`src/rtl/uart_tx_arbiter_if.sv`:
```
// uart_tx_arbiter_if: requester handshakes, TX FIFO write port and status of the TX arbiter
interface uart_tx_arbiter_if #(
   parameter int WIDTH = 32
);
   logic             req0_valid;
   logic [WIDTH-1:0] req0_data;
   logic [1:0]       req0_strb;
   logic             req0_ready;
   logic             req0_done;
   logic             req0_err;
   logic             req1_valid;
   logic [WIDTH-1:0] req1_data;
   logic [1:0]       req1_strb;
   logic             req1_ready;
   logic             req1_done;
   logic             req1_err;
   logic             fifo_wr_en;
   logic [WIDTH-1:0] fifo_wdata;
   logic [1:0]       fifo_strb;
   logic             fifo_full;
   logic             grant_id;
   logic             arb_busy;

   modport slave (
      input  req0_valid, req0_data, req0_strb, req1_valid, req1_data, req1_strb, fifo_full,
      output req0_ready, req0_done, req0_err, req1_ready, req1_done, req1_err,
             fifo_wr_en, fifo_wdata, fifo_strb, grant_id, arb_busy
   );

   modport master (
      output req0_valid, req0_data, req0_strb, req1_valid, req1_data, req1_strb, fifo_full,
      input  req0_ready, req0_done, req0_err, req1_ready, req1_done, req1_err,
             fifo_wr_en, fifo_wdata, fifo_strb, grant_id, arb_busy
   );
endinterface

```
`src/rtl/uart_tx_arbiter.sv`:
```
// uart_tx_arbiter: two-port round-robin arbiter writing one word per handshake into the UART TX FIFO
// Optional full-stall abort enabled by defining UART_ARB_TIMEOUT_EN (adds parameter TIMEOUT)
module uart_tx_arbiter #(
   parameter int WIDTH = 32
`ifdef UART_ARB_TIMEOUT_EN
   , parameter int TIMEOUT = 1024
`endif
) (
   input logic              clk,
   input logic              rst,
   uart_tx_arbiter_if.slave bus
);
   typedef enum logic [1:0] {IDLE, WRITE, DONE} state_t;

   state_t           r_state;
   state_t           w_next;
   logic             r_rr;
   logic             r_grant;
   logic             r_err;
   logic [WIDTH-1:0] r_data;
   logic [1:0]       r_strb;
   logic             w_sel;
   logic             w_xfer;
   logic             w_bad;
   logic             w_wr;
   logic             w_tmo;

   // rr only breaks ties; ready is held low while reset is asserted
   assign w_sel  = (bus.req0_valid && bus.req1_valid) ? r_rr : bus.req1_valid;
   assign w_xfer = rst && (r_state == IDLE) && (bus.req0_valid || bus.req1_valid);
   assign w_bad  = r_strb == 2'b11;
   assign w_wr   = (r_state == WRITE) && !w_bad && !bus.fifo_full;

`ifdef UART_ARB_TIMEOUT_EN
   localparam int CW = (TIMEOUT > 1) ? $clog2(TIMEOUT) : 1;
   logic [CW-1:0] r_cnt;

   // stall counter: cleared on entry to WRITE, counts cycles spent waiting on a full FIFO
   always_ff @(posedge clk or negedge rst)
      if (!rst) r_cnt <= '0;
      else if (w_xfer) r_cnt <= '0;
      else if (r_state == WRITE && bus.fifo_full) r_cnt <= r_cnt + 1'b1;

   assign w_tmo = (r_state == WRITE) && !w_bad && bus.fifo_full && (r_cnt == CW'(TIMEOUT - 1));
`else
   assign w_tmo = 1'b0;
`endif

   // state register
   always_ff @(posedge clk or negedge rst)
      if (!rst) r_state <= IDLE;
      else r_state <= w_next;

   // next state: a transfer leaves IDLE, a write/error/abort leaves WRITE, DONE lasts one cycle
   always_comb
      w_next = (r_state == IDLE)  ? (w_xfer ? WRITE : IDLE) :
               (r_state == WRITE) ? ((w_bad || w_wr || w_tmo) ? DONE : WRITE) : IDLE;

   // transfer latch, error flag and round-robin pointer
   always_ff @(posedge clk or negedge rst)
      if (!rst) begin
         r_rr    <= 1'b0;
         r_grant <= 1'b0;
         r_err   <= 1'b0;
         r_data  <= '0;
         r_strb  <= '0;
      end else begin
         if (w_xfer) begin
            r_grant <= w_sel;
            r_data  <= w_sel ? bus.req1_data : bus.req0_data;
            r_strb  <= w_sel ? bus.req1_strb : bus.req0_strb;
         end
         if (r_state == WRITE && (w_bad || w_tmo)) r_err <= 1'b1;
         if (r_state == DONE) begin
            r_rr  <= !r_grant;
            r_err <= 1'b0;
         end
      end

   // outputs: handshakes, FIFO write strobe, completion pulses and status
   always_comb begin
      bus.req0_ready = w_xfer && !w_sel;
      bus.req1_ready = w_xfer && w_sel;
      bus.fifo_wr_en = w_wr;
      bus.fifo_wdata = r_data;
      bus.fifo_strb  = r_strb;
      bus.req0_done  = (r_state == DONE) && !r_grant;
      bus.req1_done  = (r_state == DONE) && r_grant;
      bus.req0_err   = (r_state == DONE) && !r_grant && r_err;
      bus.req1_err   = (r_state == DONE) && r_grant && r_err;
      bus.grant_id   = r_grant;
      bus.arb_busy   = r_state != IDLE;
   end
endmodule

```
`src/flat_wrapper.sv`:
```
// flat-port wrapper written by rule: the top's interface ports become plain ports
module uart_tx_arbiter_flat 
#(
   parameter int WIDTH = 32

)
  (clk, rst, bus_req0_valid, bus_req0_data, bus_req0_strb, bus_req1_valid, bus_req1_data, bus_req1_strb, bus_fifo_full, bus_req0_ready, bus_req0_done, bus_req0_err, bus_req1_ready, bus_req1_done, bus_req1_err, bus_fifo_wr_en, bus_fifo_wdata, bus_fifo_strb, bus_grant_id, bus_arb_busy);
  uart_tx_arbiter_if #(.WIDTH(WIDTH)) bus_i ();
  input logic clk;
  input logic rst;
  input wire logic [$bits(bus_i.req0_valid)-1:0] bus_req0_valid;
  input wire logic [$bits(bus_i.req0_data)-1:0] bus_req0_data;
  input wire logic [$bits(bus_i.req0_strb)-1:0] bus_req0_strb;
  input wire logic [$bits(bus_i.req1_valid)-1:0] bus_req1_valid;
  input wire logic [$bits(bus_i.req1_data)-1:0] bus_req1_data;
  input wire logic [$bits(bus_i.req1_strb)-1:0] bus_req1_strb;
  input wire logic [$bits(bus_i.fifo_full)-1:0] bus_fifo_full;
  output wire logic [$bits(bus_i.req0_ready)-1:0] bus_req0_ready;
  output wire logic [$bits(bus_i.req0_done)-1:0] bus_req0_done;
  output wire logic [$bits(bus_i.req0_err)-1:0] bus_req0_err;
  output wire logic [$bits(bus_i.req1_ready)-1:0] bus_req1_ready;
  output wire logic [$bits(bus_i.req1_done)-1:0] bus_req1_done;
  output wire logic [$bits(bus_i.req1_err)-1:0] bus_req1_err;
  output wire logic [$bits(bus_i.fifo_wr_en)-1:0] bus_fifo_wr_en;
  output wire logic [$bits(bus_i.fifo_wdata)-1:0] bus_fifo_wdata;
  output wire logic [$bits(bus_i.fifo_strb)-1:0] bus_fifo_strb;
  output wire logic [$bits(bus_i.grant_id)-1:0] bus_grant_id;
  output wire logic [$bits(bus_i.arb_busy)-1:0] bus_arb_busy;
  assign bus_i.req0_valid = bus_req0_valid;
  assign bus_i.req0_data = bus_req0_data;
  assign bus_i.req0_strb = bus_req0_strb;
  assign bus_i.req1_valid = bus_req1_valid;
  assign bus_i.req1_data = bus_req1_data;
  assign bus_i.req1_strb = bus_req1_strb;
  assign bus_i.fifo_full = bus_fifo_full;
  assign bus_req0_ready = bus_i.req0_ready;
  assign bus_req0_done = bus_i.req0_done;
  assign bus_req0_err = bus_i.req0_err;
  assign bus_req1_ready = bus_i.req1_ready;
  assign bus_req1_done = bus_i.req1_done;
  assign bus_req1_err = bus_i.req1_err;
  assign bus_fifo_wr_en = bus_i.fifo_wr_en;
  assign bus_fifo_wdata = bus_i.fifo_wdata;
  assign bus_fifo_strb = bus_i.fifo_strb;
  assign bus_grant_id = bus_i.grant_id;
  assign bus_arb_busy = bus_i.arb_busy;
  uart_tx_arbiter #(.WIDTH(WIDTH)) u_core (.clk(clk), .rst(rst), .bus(bus_i));
endmodule
```
`config.mk`:
```
export PLATFORM = ihp-sg13g2
export DESIGN_NAME = uart_tx_arbiter_flat
export DESIGN_NICKNAME = d
export VERILOG_FILES = /design/src/rtl/uart_tx_arbiter_if.sv /design/src/rtl/uart_tx_arbiter.sv /design/src/flat_wrapper.sv
export SDC_FILE = /design/constraint.sdc
export NUM_CORES = 1
export LEC_CHECK = 0
export BUFFER_PORTS_ARGS = -buffer_cell sg13g2_buf_2
export CAP_MARGIN = 30
export CORE_UTILIZATION = 43
export CTS_CLUSTER_SIZE = 8
export DETAILED_ROUTE_END_ITERATION = 16
export GPL_TIMING_DRIVEN = 0
export PLACE_DENSITY = 0.73
export SYNTH_ARGS = -nofsm -noshare
export SYNTH_HDL_FRONTEND = slang
export SYNTH_SLANG_ARGS = --single-unit
```
`constraint.sdc`:
```
create_clock -name clk -period 1 [get_ports clk]
set_clock_uncertainty 0.15 [all_clocks]
set_input_delay 0.05 -clock clk [delete_from_list [all_inputs] [get_ports clk]]
set_output_delay 0.05 -clock clk [all_outputs]
set_load 0.1 [all_outputs]
```
# [Yosys cells after proc, flatten, opt, wreduce, memory -nomap -nowiden]
# Cells that the tools add are included.
[totals] register_bits=39 inputBits=73 out_inout_bits=43
[op_classes] n_eq_ne=3 muxes=9 reduce_logical=21
[ops] op="$mux W32" n=1
[ops] op="$logic_and A1 B1 Y1" n=12
[ops] op="$mux W2" n=4
[ops] op="$eq A2 B2 Y1 const B" n=2
[ops] op="$logic_not A1 Y1" n=4
[ops] op="$mux W1" n=4
[ops] op="$reduce_bool A2 Y1" n=2
[ops] op="$eq A2 B1 Y1 const B" n=1
[ops] op="$logic_not A2 Y1" n=1
[ops] op="$logic_or A1 B1 Y1" n=2

# [Depth between registers and ports, before layout]
# Gate-level depths: netlist of the first run.
[depth] ltp_word=8 ltp_mapped=5 depth_no_buf=4

# [Worst setup path after synthesis of the first run]
# No wires, ideal clock.
[synth_path] path_kind="flip-flop to flip-flop" startpoint="register u_core.r_state[1]" endpoint="register u_core.r_grant (netlist: u_core.bus.grant_id)" arrival_ps=1892 setup_slack_ps=-1175 stages_incl_launch_ff=5 n_path_buf=0 synth_period_minus_slack_ps=2175 cell_sequence="dfrbpq_1 > nor2_2 > inv_2 > nor4_1 > a21o_1"
[synth_between] elab_chain_cells=3
[synth_rtl] element="start: declaration" line="uart_tx_arbiter.sv:15" text="state_t r_state;"
[synth_rtl] element="start signal: assignment" line="uart_tx_arbiter.sv:52" text="else r_state <= w_next;"
[synth_rtl] element="$logic_not A2 Y1" line="uart_tx_arbiter.sv:30" text="assign w_xfer = rst && (r_state == IDLE) && (bus.req0_valid || bus.req1_valid);"
[synth_rtl] element="$logic_and A1 B1 Y1 (2 in series)" line="uart_tx_arbiter.sv:30"
[synth_rtl] element="end signal: assignment" line="uart_tx_arbiter.sv:69" text="r_grant <= w_sel;"
[synth_rtl] element="end: declaration" line="uart_tx_arbiter.sv:18" text="logic r_grant;"
# Every way passes these cells.
# A chain may end at the register's enable or synchronous reset.

# [Worst setup path in the final report of the first run]
[layout_path] startpoint="register u_core.r_state[1]" endpoint="register u_core.r_data[4] (netlist: u_core.bus.fifo_wdata[4])"
[layout_between] elab_chain_cells=3
[layout_rtl] element="$logic_not A2 Y1" line="uart_tx_arbiter.sv:30"
[layout_rtl] element="$logic_and A1 B1 Y1 (2 in series)" line="uart_tx_arbiter.sv:30"
[layout_rtl] element="end signal: assignment" line="uart_tx_arbiter.sv:70" text="r_data <= w_sel ? bus.req1_data : bus.req0_data;"
[layout_rtl] element="end: declaration" line="uart_tx_arbiter.sv:20" text="logic [WIDTH-1:0] r_data;"
# Every way passes these cells.

==> metrics.yaml, run 1 <==
grt_max_degree: 9
fp.coreArea_mm2: 0.00862
ys.flop_type: "dfrbpq_1"
portBuffers: 115
final_util: 0.936
violations: "setup timing"
path_class: "reg -> reg"
synth_area_mm2: 0.00394
final_max_slew_viol_count: 0
cp_max_fo: 5
synth.yosys.seq_area_share: 0.484
rsz0062_at_grt: "yes"
die-area_mm2: 0.0171
dp.cells: 404
yosysTopAreaCell: "dfrbpq_1"
min_period_ns: 1.26
cpLargestDelayFamily: "buffers and inverters"
io_pins: 116
clock_sinks: 39
power_density_mw_per_mm2: 1310
rows: 24
drive_gt1_frac: 0.406
antenna_found_initial: 0
max-vdd-ir-drop_uv: 15600
critPathMaxStageDelay_ns: 0.24
synthCells: 261
yosys-top-cells-count: "74 x inv_1, 39 x dfrbpq_1, 36 x nand2b_1"
cp_cell_sequence: "nor2_2 -> buf_2 -> inv_4 -> buf_16 -> buf_1 -> nor4_1 -> a221oi_1"
track_usage: 0.119
grt_pass1_vias: 2996
power_frac_comb: 0.606
overflow: 0
cp-start-kind: "flop"
vias: 3144
intPower_uw: 5840
finalHoldViolCount: 0
place_congestion: 0.538
max_freq_mhz: 792
seqPwrFrac: 0.316
clkSlewWorstSetupHoldPaths_ns: 0.05
antenna_left: 0
clockPowerShare: 0.078
routedWlPerCell_um: 32.0
cts.htree.levels: 3
synthDominantCellAreaShare: 0.484
synthTopCellsByArea: "dfrbpq_1 48%, a221oi_1 13%, inv_1 10%"
cpMaxStageDelayCell: "nor4_1"
cts_tree: "done"
finalNonFillerCells: 517
dp_slack_ns: -1.01
syn-mean-instance-area_um2: 15.1
critPathRequiredTime_ns: 0.93
synth_nets: 334
path_buf_inv: 4
dpl.hpwl_mm: 8.72
setup_violations: 44
min_path_type: "in -> async"
cellLeakagePower_uw: 0.151
grt_pass1_wl_mm: 22.3
diodes: 0
drv_cap: 0
initial_core_util: 0.457
fp.dieW_um: 131
fin_crit_sh: 1.26
slew_headroom: 0.900
whs_ns: 0.0937
viasPerCell: 6.08
synth_seq_cells: 39
cts-root-buf: "buf_4"
drv_fanout: 0
power_switching_uw: 4760
n_tap_cell: 0
drt-total-wl_mm: 16.6
cts_buffers: 9
drtIter0Drc: 343
yosysMostFrequentCell: "inv_1"
tightest_slew_ns: 0.252
status: "finished, violations left"
areaGrowthSynthToFinish_pct: 105
clkLatencyLatePin_ns: 0.23
clk_path_buf_depth: 2
dr.pass1.iters: 5
ys_warn_count: 1
crit_arrival_ns: 1.20
p_sw_frac: 0.449
layout.nets: 585
drc_errors: 0
die_h_um: 131
critPathCaptureType: "flop"
setup_slack_ns: -0.262
yosys.cell_types.count: 20
[power groups by stage]
stage,Combinational [uW],Clock (uW),Sequential [uW]
after detailed placement,4560,0,3320
after floorplan,1310,0,5500
final,6420,825,3350
after global routing,6670,892,3400
after CTS,5950,794,3300
after global placement,4420,0,3310
[layout make-up]
type                            instances  area [um^2]
Timing Repair Buffer                  240         3410
Sequential cell                        39         1920
Multi-Input combinational cell        125         1690
Fill cell                             175          550
Buffer                                 22          448
Inverter                               75          417
Clock buffer                           15          174
Clock inverter                          1         5.44
[sequential cells by signal, summed over array words and instances, names as in the netlist]
register and flops:
u_core.bus.fifo_wdata 32, u_core.bus.fifo_strb 2, u_core.r_state 2, u_core.bus.grant_id 1, u_core.r_err 1, u_core.r_rr 1
[placed cells by master, fill, tap and decap left out, types with 2 or more instances in the layout]
cell type	instances
nor4_1	10
dfrbpq_1	33
a21o_1	2
o21ai_1	2
inv_2	2
buf_1	37
buf_8	12
nand2_2	2
inv_1	73
nand2b_1	36
dlygate4sd3_1	72
nor2_2	3
buf_4	17
buf_16	22
a221oi_1	34
dfrbpq_2	6
nor4_2	25
nor3_2	3
buf_2	117
a21oi_1	2
[path summary, 6_finish.rpt]
check	depth (start not counted)	slack, ns	start	to
worst max-delay path	7	-0.26	u_core.r_state[1]	u_core.bus.fifo_wdata[4]
worst min-delay path	2	0.09	rst	u_core.bus.fifo_wdata[6]
worst max register to register	7	-0.26	u_core.r_state[1]	u_core.bus.fifo_wdata[4]
worst min register to register	2	0.16	u_core.bus.fifo_wdata[12]	u_core.bus.fifo_wdata[12]
max in group asynchronous	3	0.16	rst	u_core.bus.fifo_wdata[0]
min in group clk	4	0.12	bus_req1_valid	u_core.bus.fifo_strb[1]
[metal layers]
metal   global-route usage  wire length [um]  vias up
Metal5                   0                16        -
Metal4              0.0131              1930        4
Metal3               0.147              5760      243
Metal2               0.346              8860     1474
Metal1                   -                 -     1423
[worst register-to-register path, stage delays in order (launching register included)]
cell and delay, ns:
dfrbpq_2 0.20, nor2_2 0.08, buf_2 0.11, inv_4 0.04, buf_16 0.08, buf_1 0.10, nor4_1 0.24, a221oi_1 0.12
[stage by stage]
| step | total power [uW] | cell area, um^2 | TNS, ns |
|---|---|---|---|
| final | 10600 | 8070 | -6.88 |
| after global routing | 11000 | 8070 | -9.52 |
| after CTS | 10000 | 7740 | -6.76 |
| after detailed placement | 7880 | 5260 | -33.75 |
| after global placement | 7720 | 5060 | -20.09 |
| after floorplan | 6820 | 4010 | -1.85 |
[logic make-up after synthesis]
logic type | Yosys count | synth area share
buffers and inverters | 97 | 0.164
and+or+nand+nor | 85 | 0.211
DFF | 39 | 0.484
AOI/OAI and AO/OA | 40 | 0.141
[what timing repair did]
action / CTS / global route
gates resized for setup: 97 / 34
endpoints found under the setup margin: 44 / 44
hold endpoints to repair: 37 / 0
hold buffers: 72 / 0
pin swaps: 39 / 15
setup buffers: 20 / 9
Power figures use the tool's default switching activity.
==> inputs of run 2 (changes only) <==
--- a/config.mk
+++ b/config.mk
@@ -5,13 +5,14 @@
 export SDC_FILE = /design/constraint.sdc
 export NUM_CORES = 1
 export LEC_CHECK = 0
-export BUFFER_PORTS_ARGS = -buffer_cell sg13g2_buf_2
+export ABC_CLOCK_PERIOD_IN_PS = 1000
 export CAP_MARGIN = 30
-export CORE_UTILIZATION = 43
+export CORE_UTILIZATION = 45
 export CTS_CLUSTER_SIZE = 8
 export DETAILED_ROUTE_END_ITERATION = 16
+export DONT_BUFFER_PORTS = 1
 export GPL_TIMING_DRIVEN = 0
-export PLACE_DENSITY = 0.73
+export PLACE_DENSITY = 0.6
 export SYNTH_ARGS = -nofsm -noshare
 export SYNTH_HDL_FRONTEND = slang
 export SYNTH_SLANG_ARGS = --single-unit
==> run 2 against run 1 <==
Core utilization is 20 points lower. Via count fell by 27%. Count of clock-buffer cells in the layout unchanged. Largest cell class unchanged. Die area fell by 3.3%. Sequential share of layout area increased by 7.1 points. Combinational power is 57% lower. Total power fell by 14%. The flow finishes with violations (hold timing, setup timing). Critical path depth shrank 3.
==> metrics.yaml, run 2 (synthesized netlist as in run 1, its figures left out) <==
status: "finished, violations left"
final_max_slew_viol_count: 0  # unchanged
critPathRequiredTime_ns: 0.96  # +0.03 ns
power_switching_uw: 4210  # -11%
n_tap_cell: 0  # unchanged
tightest_slew_ns: 0.960  # +0.708 ns
portBuffers: 0  # -100%
fp.dieW_um: 129  # -1.6%
dr.pass1.iters: 4  # -1
fin_crit_sh: 1.52  # +0.257
setup_slack_ns: -0.519  # -0.257 ns
dpl.hpwl_mm: 7.59  # -13%
cp-start-kind: "flop"
drv_fanout: 0  # unchanged
grt_max_degree: 41  # +32
path_class: "reg -> reg"
intPower_uw: 4950  # -15%
cellLeakagePower_uw: 0.207  # +37%
placed_area_mm2: 0.00417  # -21%
largest_reg_flops: 32  # unchanged
layout_commonest_cell: "inv_1"
clk_path_buf_depth: 2  # unchanged
num-fill-cells: 348  # +99%
cts.htree.levels: 3  # unchanged
min_period_ns: 1.52  # +0.257 ns
slew_headroom: 0.617  # -0.282
cts_buffers: 9  # unchanged
areaGrowthSynthToFinish_pct: 57.6
clkSlewWorstSetupHoldPaths_ns: 0.05  # about the same
dp.cells: 282  # -30%
min_path_type: "in -> async"
viasPerCell: 5.90  # -3.0%
cts_tree: "done"
diodes: 0  # unchanged
initial_core_util: 0.467  # +0.00943
cts_hold_buf: 72  # unchanged
finalNonFillerCells: 391  # -24%
antenna_left: 0  # unchanged
grt_pass1_vias: 2429  # -19%
die-area_mm2: 0.0165  # -3.3%
routedWlPerCell_um: 29.7  # -7.2%
die_h_um: 129  # -1.6%
seqPwrFrac: 0.614  # +0.298
rows: 24  # unchanged
track_usage: 0.0975  # -0.0218
layout.nets: 459  # -22%
setup_violations: 46  # +4.5%
clockPowerShare: 0.086  # +0.008
multi_input_area_mm2: 0.00146  # -14%
cts-root-buf: "buf_4"
clkLatencyLatePin_ns: 0.24  # about the same
io_pins: 116  # unchanged
rsz0062_at_grt: "yes"
most-common-layout-cells: "73 x inv_1, 72 x dlygate4sd3_1, 35 x nand2b_1"
finalHoldViolCount: 39  # +39
antenna_found_initial: 0  # unchanged
drive_gt1_frac: 0.166  # -0.240
cp_max_fo: 2  # -3
final_cell_area_mm2: 0.00622  # -23%
drt-total-wl_mm: 11.6  # -30%
clock_sinks: 39  # unchanged
p_sw_frac: 0.460  # +0.0112
critPathCaptureType: "flop"
grt_pass1_wl_mm: 17.4  # -22%
place_congestion: 0.546  # +1.6%
power_frac_comb: 0.301  # -0.305
max-vdd-ir-drop_uv: 14500  # -6.9%
max_freq_mhz: 658  # -17%
fp.coreArea_mm2: 0.00845  # -2.0%
power_density_mw_per_mm2: 1470  # +12%
drtIter0Drc: 170  # -50%
vias: 2307  # -27%
violations: "hold timing, setup timing"
whs_ns: -0.237  # -0.330 ns
drv_cap: 0  # unchanged
crit_arrival_ns: 1.48  # +0.28 ns
regArea_mm2: 0.00192  # about the same
drc_errors: 0  # unchanged
overflow: 0  # unchanged
[run 2: per-stage QoR]
step | TNS [ns] | worst slack (ns) | utilization | hold WS, ns | total power (uW)
2_1_floorplan | -1.85 | -0.505 | - | -0.0267 | 6820
3_3_place_gp | -4.55 | -0.597 | 0.475 | -0.0238 | 7200
3_5_place_dp | -16.99 | -0.640 | 0.493 | -0.0214 | 7330
4_1_cts | -11.38 | -0.511 | 0.710 | -0.229 | 8770
5_1_grt | -16.08 | -0.553 | 0.736 | -0.253 | 9490
6_report | -12.61 | -0.519 | 0.736 | -0.237 | 9160
[run 2: final cells by class]
cell class,instances,area share
clock buffers,15,0.0280
multi-input cells,125,0.234
repair buffers,115,0.300
clock inverters,1,0.000876
plain buffers,21,0.0604
flip-flops and latches,39,0.309
inverters,75,0.0677
[run 2: power groups by stage]
stage | Combinational [uW] | Clock [uW] | Sequential (uW)
4_1_cts | 2340 | 803 | 5630
3_3_place_gp | 1540 | 0 | 5660
5_1_grt | 2930 | 867 | 5690
6_report | 2750 | 786 | 5620
2_1_floorplan | 1310 | 0 | 5500
3_5_place_dp | 1670 | 0 | 5660
[run 2: repair_timing]
item | 4_1_cts | 5_1_grt
gates cloned | 0 | 0
hold endpoints to repair | 75 | 39
setup buffers | 13 | 12
endpoints found under the setup margin | 45 | 46
pin swaps | 19 | 25
resized for setup | 45 | 24
[run 2: worst paths after layout]
kind | from | endpoint | slack, ns | cells past startpoint
min in group clk | bus_req0_valid | u_core.bus.fifo_wdata[4] | 0.07 | 4
min | rst | u_core.bus.fifo_wdata[20] | -0.24 | 0
max | u_core.r_state[1] | u_core.bus.grant_id | -0.52 | 4
max reg2reg | u_core.r_state[1] | u_core.bus.grant_id | -0.52 | 4
max in group asynchronous | rst | u_core.bus.fifo_wdata[29] | 0.90 | 0
min reg2reg | u_core.r_rr | u_core.r_rr | 0.18 | 2
[run 2: critical path, cell delays in order (launching register included)]
cell      delay [ns]
dfrbpq_2        0.19
nor2_2          0.09
inv_4           0.04
nor4_2          0.72
a21o_1          0.21
[run 2: layer usage]
layer | up-vias | share of wire | global-route usage | wire, um
Metal4 | 0 | 0.021 | 0 | 240
Metal2 | 1078 | 0.56 | 0.266 | 6520
Metal5 | - | 0 | 0 | 0
Metal1 | 1170 | - | - | -
Metal3 | 59 | 0.42 | 0.139 | 4870
